[config.mk]
export PLATFORM = ihp-sg13g2
export DESIGN_NAME = ginv_pipe
export DESIGN_NICKNAME = d
export VERILOG_FILES = /design/src/rtl/ginv_pipe.sv
export SDC_FILE = /design/constraint.sdc
export NUM_CORES = 1
export LEC_CHECK = 0
export BUFFER_PORTS_ARGS = -buffer_cell sg13g2_buf_4
export CAP_MARGIN = 40
export CORE_MARGIN = 24
export CORE_UTILIZATION = 55
export DETAILED_ROUTE_END_ITERATION = 10
export GPL_TIMING_DRIVEN = 0
export PLACE_DENSITY = 0.85
export RECOVER_POWER = 50
export SYNTH_ARGS = -nofsm -noshare
export SYNTH_HDL_FRONTEND = slang
export SYNTH_SLANG_ARGS = --single-unit
[constraint.sdc]
create_clock -name clk -period 1.6 [get_ports clk]
set_clock_uncertainty 0.2 [all_clocks]
set_input_delay 0.24 -clock clk [delete_from_list [all_inputs] [get_ports clk]]
set_output_delay 0.24 -clock clk [all_outputs]
set_load 0.005 [all_outputs]
[src/rtl/ginv_pipe.sv]
// ---------------------------------------------------------------------------
// ginv_pipe
//
// Pipelined, parametrised word inverter. Each accepted word is transformed
// once, as it enters stage 0, and then travels through STAGES valid/ready
// register stages to the consumer. Empty stages always take a word from
// upstream, so bubbles collapse even while the output is stalled.
//
// Transforms (selected by mode when the word is accepted):
//   00 pass, 01 invert all bits, 10 xor with the mask register,
//   11 invert when the accept parity flop is 0, else pass.
//
// Ports:
//   clk, rst              rising-edge clock, synchronous active-high reset
//   in_valid/in_ready     upstream handshake, in_data is the word
//   mode                  transform select, captured on accept
//   mask_we/mask_in       load a new mask; an accept in the same cycle
//                         still sees the old mask
//   out_valid/out_ready   downstream handshake, out_data is the word
//   count                 completed output handshakes, modulo 2^16
// ---------------------------------------------------------------------------
module ginv_pipe #(
    parameter int               WIDTH    = 8,
    parameter int               STAGES   = 2,
    parameter logic [WIDTH-1:0] MASK_RST = {WIDTH{1'b1}}
) (
    input  logic             clk,
    input  logic             rst,
    input  logic             in_valid,
    output logic             in_ready,
    input  logic [WIDTH-1:0] in_data,
    input  logic [1:0]       mode,
    input  logic             mask_we,
    input  logic [WIDTH-1:0] mask_in,
    output logic             out_valid,
    input  logic             out_ready,
    output logic [WIDTH-1:0] out_data,
    output logic [15:0]      count
);

    logic [STAGES-1:0] valid_q;
    logic [WIDTH-1:0]  data_q [STAGES];
    logic [STAGES-1:0] stage_ready;
    logic              up_valid [STAGES];
    logic [WIDTH-1:0]  up_data  [STAGES];
    logic [WIDTH-1:0]  mask_q;
    logic              parity_q;
    logic [15:0]       count_q;
    logic [WIDTH-1:0]  xform_data;
    logic              accept;
    logic              out_fire;

    // Ready ripples back from the consumer: a stage can take a word when it
    // is empty or when the stage after it is itself able to move.
    always_comb begin
        logic r;
        r = out_ready;
        stage_ready = '0;
        for (int i = STAGES - 1; i >= 0; i--) begin
            r = ~valid_q[i] | r;
            stage_ready[i] = r;
        end
    end

    assign in_ready  = stage_ready[0];
    assign accept    = in_valid & stage_ready[0];
    assign out_valid = valid_q[STAGES-1];
    assign out_data  = data_q[STAGES-1];
    assign out_fire  = valid_q[STAGES-1] & out_ready;
    assign count     = count_q;

    // Transform uses the mask and parity as they stand before this edge.
    always_comb begin
        xform_data = in_data;
        case (mode)
            2'b00:   xform_data = in_data;
            2'b01:   xform_data = ~in_data;
            2'b10:   xform_data = in_data ^ mask_q;
            default: xform_data = parity_q ? in_data : ~in_data;
        endcase
    end

    // What each stage would load: stage 0 takes the freshly transformed
    // word, later stages take the contents of their predecessor.
    always_comb begin
        up_valid[0] = accept;
        up_data[0]  = xform_data;
        for (int i = 1; i < STAGES; i++) begin
            up_valid[i] = valid_q[i-1];
            up_data[i]  = data_q[i-1];
        end
    end

    // Stage registers. Data only loads alongside a valid word so a drained
    // stage keeps its last contents instead of picking up junk.
    always_ff @(posedge clk) begin
        if (rst) begin
            valid_q <= '0;
            for (int i = 0; i < STAGES; i++) begin
                data_q[i] <= '0;
            end
        end else begin
            for (int i = 0; i < STAGES; i++) begin
                if (stage_ready[i]) begin
                    valid_q[i] <= up_valid[i];
                    if (up_valid[i]) begin
                        data_q[i] <= up_data[i];
                    end
                end
            end
        end
    end

    // Mask register, accept parity and output handshake counter.
    always_ff @(posedge clk) begin
        if (rst) begin
            mask_q   <= MASK_RST;
            parity_q <= 1'b0;
            count_q  <= '0;
        end else begin
            if (mask_we) begin
                mask_q <= mask_in;
            end
            if (accept) begin
                parity_q <= ~parity_q;
            end
            if (out_fire) begin
                count_q <= count_q + 16'd1;
            end
        end
    end

endmodule

Word-level counts from Yosys, hierarchy flattened
Memories as Yosys holds them, arrays and structs flattened.
Index checks and enable logic that the tools add are counted.

storage, ports and cells
  input bits = 23
  output and inout bits = 26
  word-level logic and storage cells = 35
  RAM bits = 16
  register bits after elaboration = 27
  memories = 1

memory list
  memory  depth  bits a word  read ports  clocked after Yosys merged registers in  write ports  line  text
  data_q  2      8            2           0                                        2            42    logic [WIDTH-1:0] data_q [STAGES];

cells by class
  $add $sub $neg = 1
  multiplexer cells = 14
  reduce and logical (&&, ||, !) cells = 1
  bitwise operators = 11
  equal/unequal tests = 2

operator list
  operator                                        count
  two-way mux 8 bit                               3
  one-hot mux 8 bit (3 select lines)              1
  adder 16 x 1 -> 16 bit (second input constant)  1
  two-way mux 1 bit                               10
  inverter 8 bit                                  1
  bitwise XOR 8 bit                               1
  bitwise OR 1 bit                                4
  inverter 1 bit                                  3
  bitwise AND 1 bit                               2
  == test 2 x 1 -> 1 bit (second input constant)  1
  == test 2 bit (second input constant)           1
  logical NOT 2 bit                               1

Longest topological paths before layout
Gate-level depths: netlist (run 1).

  word-level depth = 9
  mapped depth = 6
  mapped depth without buffers = 4

Least setup slack after synthesis (run 1)
OpenSTA, ideal clock, no wires.

  path kind = register to register
  from = register valid_q[1]
  to = register count_q[12] (netlist: count[12])
  data required time = 1.274 ns
  path slack = 0.385 ns
  cell stages (with the launch flop) = 7
  path buffers = 2
  data arrival time = 0.888 ns
  cell sequence = dfrbpq_1 and4_1 buf_8 nand4_1 buf_4 or3_1 a21oi_1

between the ends
  longest elaborated chain between the ends = 1

RTL lines
  what                               line  text
  from (decl)                        41    logic [STAGES-1:0] valid_q;
  from (signal, indexed assignment)  105   valid_q[i] <= up_valid[i];
  bitwise AND 1 bit                  69    assign out_fire = valid_q[STAGES-1] & out_ready;
  to (signal assigned)               128   count_q <= count_q + 16'd1;
  to (decl)                          48    logic [15:0] count_q;

No other way between the ends.
A chain may end at the register's enable or synchronous reset.

==> out/results.ini, run 1 <==
[status]
status=complete, no violations

[hold_path]
holdCritStartpoint=mask_in[3]
hold_depth=3
hold_end=mask_q[3]
hold_path_class=input port to flip-flop

[critical_path]
worstSetupStartpointType=input port
critPathKind=input port to flip-flop
timing.critical_path.slowest_cell_delay_ps=370
cp_data_arrival_time_ps=1310
critical_path.slowest_cell=sg13g2_dlygate4sd3_1
cp.buffers_inverters=5
reg2reg_setup_slack_ps=240
critPathMaxFanout=8
endpoint_kind=flip-flop
worstPathCellList=dlygate4sd3_1 -> buf_4 -> and2_1 -> buf_2 -> buf_2 -> buf_1 -> o21ai_1 -> a21oi_1
reg_to_reg_critical_path_startpoint=valid_q[1]
cp.required_ps=1510
critical_path.most_common_cell=sg13g2_buf_2
r2r.worst_path.cells=7
crit_cells=8
cpLargestDelayFamily=buffers and inverters
crit-reg2reg-capture=data_q[0][6]

[final_layout]
area_delta_synth_final_pct=33.6
utilization_pct=77.7
num-nets-final=367
cell_count_final_fillers_out=347
drive_gt1_share_pct=12.1
seqCellArea_sq_mm=0.00211
mostFrequentLayoutCells=sg13g2_dfrbpq_1 (43), sg13g2_tiehi (43), sg13g2_buf_4 (33), sg13g2_nand2_1 (30), sg13g2_a21oi_1 (29)
antenna_cells=0
filler_cell_count=302
multiInputGateArea_sq_mm=0.00154

[detailed_routing]
drtPass1Iterations=4
route.detailed.drc=0
drt-vias-per-instance=4.98
ant_nets=0
route.vias.total=1728
drt-wirelength-per-cell_microns=20.1
route.final.wire_length_mm=6.98
drt-initial-drc-count=95

[cts]
cts_made_buffers=9
clk_latency_ps=230
cts.htree.levels=3
cts.sinks=43
max-clock-path-buffers=2
cts.clk_slew.worst_paths_ps=40
number_of_gates_resized_after_cts=0
cts.root.buffer_cell=sg13g2_buf_4
tritoncts=built

[global_routing]
global_routing_usage_summed_across_all_routing_layers_pct=5.68
grt_remaining_overflow=0
largest_net_degree_at_the_start_of_global_routing=9
grt_first_pass_wirelength_mm=11.0
first_global_vias=1806
antenna_found_initial=0

[synth]
synthesis.yosys.warnings=1
netlist-cell-type-count=26
mappedNetlistArea_sq_mm=0.00388
synth-seq-area-share_pct=54.3
yosys-top-cells-area=sg13g2_dfrbpq_1 (54%), sg13g2_a21oi_1 (6.8%), sg13g2_nand2_1 (5.6%), sg13g2_xnor2_1 (4.9%), sg13g2_nor2_1 (4.3%)
synth_top_area_cell=sg13g2_dfrbpq_1
yosysTopAreaCellShare_pct=54.3
ys_ff_latch=43
synthesis.instances=229
post_synthesis_average_cell_area_sq_um=16.9

[placed_design]
placedCellCount=326
io_buffer_count=46
detailed_placer_s_ending_hpwl_mm=5.44
gpl.final_weighted_congestion=0.498

[timing]
fanout_violations=0
max_freq_mhz=711
timing.slew.headroom_pct=92.5
timing.final.hold_violations=0
final_max_slew_viol_count=0
unrepaired_setup_endpoints_after_global_routing=false
finalSetupViolations=0
timing.final.crit_share_pct=87.9
final_period_minus_worst_setup_slack_ps=1410
tightestPinTransition_ps=189
finalSetupTns_ps=0

[floorplanning]
die_width_microns=132
vertical_die_dimension_microns=132
floorplan.core_area_sq_mm=0.00667
well_tap_count=0
fp.dieArea_sq_mm=0.0174
num_rows=21
design.portCount=49
initial_core_util_pct=58.2

[flow_run]
drv_cap=0

[power_and_ir_drop]
power_switching_uw=335
power_switching_share_pct=15.8
leakage_nw=122
cell_internal_pwr_mw=1.78
sequentialPowerShare_pct=70.9
combinationalPowerShare_pct=7.4
pwr_density_cell_mw_per_mm2=408
vdd_drop_max_uv=3700
power_share_of_the_clock_group_pct=21.6

## area by class of cell
cell class	count	share of cell area, %
plain buffers	22	3.99
multi-input cells	159	29.7
tie cells	43	6.02
clock buffers	9	2.52
repair buffers	62	16.2
inverters	4	0.420
flip-flops and latches	43	40.6
clock inverters	5	0.525
## worst max-delay path by stage
| stage | to | startpoint | slack (ps) |
|---|---|---|---|
| floorplan | count[12] | valid_q[1] | 390 |
| global placement | count[12] | out_ready | 200 |
| detailed placement | data_q[0][6] | out_ready | 170 |
| CTS | data_q[0][6] | in_valid | 220 |
| global route | data_q[0][6] | valid_q[1] | 130 |
| finish | data_q[0][6] | in_valid | 190 |
## worst min-delay path, stage by stage
cell            delay, ps
sg13g2_buf_4           60
sg13g2_nand2_1         50
sg13g2_nand3_1         70
## cells in the mapped netlist
cell type / n
sg13g2_nand4_1: 8
sg13g2_and2_2: 1
sg13g2_o21ai_1: 11
sg13g2_nand3_1: 11
sg13g2_or3_1: 3
sg13g2_xnor2_1: 13
sg13g2_buf_1: 15
sg13g2_nand2_1: 30
sg13g2_and3_2: 1
sg13g2_xor2_1: 7
sg13g2_nand2b_1: 9
sg13g2_and4_1: 2
sg13g2_buf_4: 1
sg13g2_a21oi_1: 29
sg13g2_mux2_1: 2
sg13g2_nor2b_1: 2
sg13g2_nor4_2: 1
sg13g2_dfrbpq_1: 43
sg13g2_buf_8: 2
sg13g2_inv_1: 4
sg13g2_nor2_1: 23
sg13g2_and2_1: 3
sg13g2_nand3b_1: 1
sg13g2_and3_1: 2
sg13g2_buf_2: 4
sg13g2_tiehi: 1
## stage by stage
step	cell area [sq um]	hold WS (ps)	worst slack, ps	power [mW]
floorplan	4190	74.7	385	1.60
global placement	4850	86.6	198	1.66
detailed placement	4920	87.3	172	1.67
CTS	5160	1.39	220	2.13
global route	5180	4.30	126	2.20
finish	5180	19.0	193	2.12
## state kept, by name, summed over array words and instances, names as in the netlist
| name | cells |
|---|---|
| count | 16 |
| data_q | 16 |
| mask_q | 8 |
| parity_q | 1 |
| valid_q | 2 |
## cell families after synthesis
| logic type | synth area share [%] |
|---|---|
| mux | 0.935 |
| flops | 54.3 |
| buf+inv | 5.89 |
| simple gates | 21.9 |
| xor+xnor | 7.48 |
| other cells | 0.187 |
| compound gates | 9.35 |
## layer usage
layer,global-route usage (%),up-vias,routed length (microns)
Metal1,-,985,-
Metal2,15.3,723,4170
Metal3,8.28,20,2720
Metal4,0,0,83
Metal5,0,-,0
## repair_timing
item                                   CTS  global route
setup buffers                            0             0
hold buffers                             5             2
endpoints found under the hold margin    5             2
## power by group through the flow
stage	logic, mW	registers [mW]	clock network [mW]
finish	0.157	1.50	0.458
global route	0.176	1.50	0.516
CTS	0.155	1.50	0.469
detailed placement	0.146	1.52	0
global placement	0.138	1.52	0
floorplan	0.0852	1.51	0
Power figures use the tool's default switching activity.
==> inputs of run 2 (changes only) <==
ABC_AREA = 0   (was unset)
PLACE_DENSITY = unset   (was 0.85)
PLACE_DENSITY_LB_ADDON = 0.3   (was unset)
==> out/results.ini, run 2 (synthesis gave the netlist of run 1 again) <==
[critical_path]
critical_path.most_common_cell=sg13g2_buf_2
cp.required_ps=1500
critPathMaxFanout=8
worstPathCellList=nand3b_1 -> and2_1 -> buf_2 -> buf_2 -> buf_1 -> o21ai_1 -> a21oi_1
cp_data_arrival_time_ps=1300
crit-reg2reg-capture=data_q[0][6]
cpLargestDelayFamily=buffers and inverters
reg_to_reg_critical_path_startpoint=valid_q[1]
cp.buffers_inverters=3
worstSetupStartpointType=flip-flop
endpoint_kind=flip-flop
crit_start=valid_q[1]
reg2reg_setup_slack_ps=200
r2r.worst_path.cells=7
critPathKind=flip-flop to flip-flop
critical_path.slowest_cell=sg13g2_dfrbpq_1
timing.critical_path.slowest_cell_delay_ps=240

[cts]
hold_fix_buffers_at_cts=5
post_cts.repair.setup_buffers=0
cts_made_buffers=9
cts.sinks=43
cts.htree.levels=3
max-clock-path-buffers=2
cts.clk_slew.worst_paths_ps=40
cts.root.buffer_cell=sg13g2_buf_4
number_of_gates_resized_after_cts=0
clk_latency_ps=220
tritoncts=built

[hold_path]
hold_depth=3
hold_path_class=input port to flip-flop
hold_end=mask_q[3]
holdCritStartpoint=mask_in[3]

[timing]
final_period_minus_worst_setup_slack_ps=1400
worst_hold_slack_ps=18.7
timing.slew.headroom_pct=91.5
finalSetupTns_ps=0
final_max_slew_viol_count=0
timing.final.hold_violations=0
max_freq_mhz=715
fanout_violations=0
tightestPinTransition_ps=213
unrepaired_setup_endpoints_after_global_routing=false
finalSetupViolations=0
timing.final.crit_share_pct=87.4

[power_and_ir_drop]
report.power.total_mw=2.11
power_share_of_the_clock_group_pct=21.3
vdd_drop_max_uv=2610
leakage_nw=121
power_switching_uw=326
sequentialPowerShare_pct=71.2
cell_internal_pwr_mw=1.78
power_switching_share_pct=15.5
pwr_density_cell_mw_per_mm2=407
combinationalPowerShare_pct=7.4

[detailed_routing]
route.final.wire_length_mm=7.10
ant_nets=0
metal2Wirelength_mm=4.02
route.detailed.drc=0
drt-wirelength-per-cell_microns=20.4
drtPass1Iterations=4
route.vias.total=1730
metal4_routed_wl_microns=143
drt-vias-per-instance=4.99
metal3RoutedLength_mm=2.93
drt-initial-drc-count=135

[placed_design]
detailed_placer_s_ending_hpwl_mm=5.52
io_buffer_count=46
gpl.final_weighted_congestion=0.503

[global_routing]
global_routing_usage_summed_across_all_routing_layers_pct=5.69
antenna_found_initial=0
first_global_vias=1787
grt_remaining_overflow=0
grt_first_pass_wirelength_mm=11.1
largest_net_degree_at_the_start_of_global_routing=9

[final_layout]
antenna_cells=0
mostFrequentLayoutCells=sg13g2_dfrbpq_1 (43), sg13g2_tiehi (43), sg13g2_buf_4 (32), sg13g2_nand2_1 (30), sg13g2_a21oi_1 (29)
drive_gt1_share_pct=11.8
filler_cell_count=296
multiInputGateArea_sq_mm=0.00154
utilization_pct=77.7
seqCellArea_sq_mm=0.00211
num-nets-final=367
area_delta_synth_final_pct=33.6

[floorplanning]
vertical_die_dimension_microns=132
num_rows=21
well_tap_count=0
initial_core_util_pct=58.2
fp.dieArea_sq_mm=0.0174
design.portCount=49
floorplan.core_area_sq_mm=0.00667
die_width_microns=132

[flow_run]
drv_cap=0

[status]
status=complete, no violations

run 2: cell types whose count changed in the layout (fill, tap and decap cells not counted):
cell                  previous run  this run
sg13g2_buf_4                    33        32
sg13g2_dlygate4sd2_1            22        23
run 2: stage by stage:
| stage | setup slack, ps | instances | cell area [sq um] |
|---|---|---|---|
| floorplan | 385 | 271 | 4190 |
| global placement | 196 | 317 | 4850 |
| detailed placement | 162 | 326 | 4920 |
| CTS | 210 | 345 | 5160 |
| global route | 109 | 347 | 5180 |
| finish | 202 | 347 | 5180 |
run 2: worst reg2reg max path, stage by stage (launching register included):
cell	delay [ps]
sg13g2_dfrbpq_1	240
sg13g2_nand3b_1	190
sg13g2_and2_1	120
sg13g2_buf_2	110
sg13g2_buf_2	100
sg13g2_buf_1	140
sg13g2_o21ai_1	120
sg13g2_a21oi_1	50
run 2: area by class of cell:
type	count	area share [%]
clock buffer	9	2.52
buffer	22	3.99
sequential	43	40.6
tie	43	6.02
inverter	4	0.420
multi-input combinational	159	29.7
timing repair buffer	62	16.2
clock inverter	5	0.525
run 2: metal layers:
metal   global-route usage (%)  part of all wire [%]  vias up
Metal1                       -                     -      983
Metal2                    15.3                    57      724
Metal3                    8.32                    41       23
Metal4                       0                   2.0        0
Metal5                       0                     0        -
run 2: power groups by stage:
stage	registers (mW)	clock network (mW)	logic, mW
after floorplan	1.51	0	0.0852
after global placement	1.52	0	0.138
after detailed placement	1.52	0	0.146
after CTS	1.50	0.466	0.155
after global routing	1.50	0.511	0.175
final	1.50	0.450	0.157
run 2: worst max-delay path by stage:
stage                         to  slack [ps]  depth (start not counted)
detailed placement  data_q[0][6]         160                          8
floorplan              count[12]         390                          6
global route        data_q[0][6]         110                          7
CTS                 data_q[0][6]         210                          7
finish              data_q[0][6]         200                          7
global placement       count[11]         200                          7
==> inputs of run 3 (changes only) <==
--- a/config.mk
+++ b/config.mk
@@ -9,4 +9,5 @@
 export BUFFER_PORTS_ARGS = -buffer_cell sg13g2_buf_4
 export CAP_MARGIN = 40
+export CORE_ASPECT_RATIO = 0.75
 export CORE_MARGIN = 24
 export CORE_UTILIZATION = 55
==> constraint.sdc (replaced) <==
create_clock -name clk -period 1.6 [get_ports clk]
set_clock_uncertainty 0.2 [all_clocks]
set_input_delay 0.32 -clock clk [delete_from_list [all_inputs] [get_ports clk]]
set_output_delay 0.32 -clock clk [all_outputs]
set_load 0.005 [all_outputs]
==> out/results.ini, run 3 (synthesis gave the netlist of run 1 again) <==
[timing]
fanout_violations=0
finalSetupViolations=0
final_max_slew_viol_count=0
timing.final.hold_violations=0
timing.final.crit_share_pct=89.4
setup_slack_ps=169
unrepaired_setup_endpoints_after_global_routing=false
timing.slew.headroom_pct=92.3
tightestPinTransition_ps=193
finalSetupTns_ps=0
max_freq_mhz=699
final_period_minus_worst_setup_slack_ps=1430

[hold_path]
hold_path_class=input port to flip-flop
hold_depth=3

[placed_design]
gpl.final_weighted_congestion=0.500
detailed_placer_s_ending_hpwl_mm=5.61
placedCellCount=326
pre_cts_ws_ps=61.0
io_buffer_count=46

[floorplanning]
die_width_microns=145
design.portCount=49
well_tap_count=0
fp.dieArea_sq_mm=0.0175
num_rows=18
vertical_die_dimension_microns=121
initial_core_util_pct=58.8
floorplan.core_area_sq_mm=0.00660

[critical_path]
r2r.worst_path.cells=7
endpoint_kind=flip-flop
critPathKind=flip-flop to flip-flop
cp_data_arrival_time_ps=1330
timing.critical_path.slowest_cell_delay_ps=250
critical_path.slowest_cell=sg13g2_dfrbpq_1
worstPathCellList=nand3b_1 -> and2_1 -> buf_2 -> buf_2 -> buf_1 -> o21ai_1 -> a21oi_1
cp.required_ps=1500
worstSetupStartpointType=flip-flop
critPathMaxFanout=8
critical_path.most_common_cell=sg13g2_buf_2

[cts]
max-clock-path-buffers=2
post_cts.repair.setup_buffers=0
tritoncts=built
clk_latency_ps=230
cts.root.buffer_cell=sg13g2_buf_4
cts.clk_slew.worst_paths_ps=50
cts.htree.levels=3
cts_made_buffers=9
number_of_gates_resized_after_cts=0
cts.sinks=43
hold_fix_buffers_at_cts=0

[global_routing]
first_global_vias=1807
largest_net_degree_at_the_start_of_global_routing=9
grt_remaining_overflow=0
grt_first_pass_wirelength_mm=11.0
antenna_found_initial=0
global_routing_usage_summed_across_all_routing_layers_pct=5.71

[final_layout]
mostFrequentLayoutCells=sg13g2_dfrbpq_1 (43), sg13g2_tiehi (43), sg13g2_buf_4 (38), sg13g2_nand2_1 (30), sg13g2_a21oi_1 (29)
drive_gt1_share_pct=13.8
cell_count_final_fillers_out=340
num-nets-final=360
antenna_cells=0
multiInputGateArea_sq_mm=0.00154
seqCellArea_sq_mm=0.00211
area_delta_synth_final_pct=30.6
filler_cell_count=311

[power_and_ir_drop]
pwr_density_cell_mw_per_mm2=414
cell_internal_pwr_mw=1.77
combinationalPowerShare_pct=7.0
power_switching_share_pct=15.6
leakage_nw=121
vdd_drop_max_uv=4280
power_switching_uw=327
power_share_of_the_clock_group_pct=21.5
sequentialPowerShare_pct=71.5

[detailed_routing]
drtPass1Iterations=4
route.detailed.drc=0
ant_nets=0
drt-vias-per-instance=5.03
drt-wirelength-per-cell_microns=20.7
route.vias.total=1709
drt-initial-drc-count=84
route.final.wire_length_mm=7.03

[status]
status=complete, no violations

[flow_run]
drv_cap=0

## run 3: cell types whose count changed in the layout (fill, tap and decap cells not counted)
cell	change
sg13g2_dlygate4sd3_1	-7
sg13g2_buf_4	+6
sg13g2_dlygate4sd2_1	-6
## run 3: worst max-delay path, delay by kind of cell (launching register included)
family	cells	cell delay [ps]
compound gates	2	180
flops	1	250
buf+inv	3	360
simple gates	2	320
## run 3: final timing paths
path                     start            to  slack (ps)
setup / recovery    valid_q[1]  data_q[0][5]         170
hold / removal        in_valid    valid_q[0]          60
setup reg to reg    valid_q[1]  data_q[0][5]         170
hold reg to reg   data_q[0][0]  data_q[0][8]         100
## run 3: power by group through the flow
stage | sequential (mW) | combinational [mW] | clock, mW
finish | 1.50 | 0.146 | 0.452
global route | 1.50 | 0.164 | 0.502
CTS | 1.50 | 0.148 | 0.466
detailed placement | 1.52 | 0.147 | 0
global placement | 1.52 | 0.139 | 0
floorplan | 1.51 | 0.0852 | 0
## run 3: area by class of cell
| cell class | count | share of cell area [%] |
|---|---|---|
| tie | 43 | 6.16 |
| clock buffer | 9 | 2.58 |
| timing repair buffer | 55 | 14.3 |
| multi-input combinational | 159 | 30.4 |
| buffer | 22 | 4.08 |
| sequential | 43 | 41.6 |
| inverter | 4 | 0.429 |
| clock inverter | 5 | 0.537 |
## run 3: stage by stage
stage	utilization, %	cell area, sq um	power, mW	hold WS (ps)
global route	76.8	5070	2.17	54.1
global placement	73.6	4850	1.66	85.0
detailed placement	74.6	4920	1.67	89.9
CTS	77.0	5080	2.12	48.0
floorplan	-	4190	1.60	74.7
finish	76.8	5070	2.10	56.1
## run 3: routing by layer
layer,vias up,track usage [%],wire (microns)
Metal4,0,0,33
Metal3,7,8.83,3000
Metal5,-,0,0
Metal1,969,-,-
Metal2,733,14.9,3990
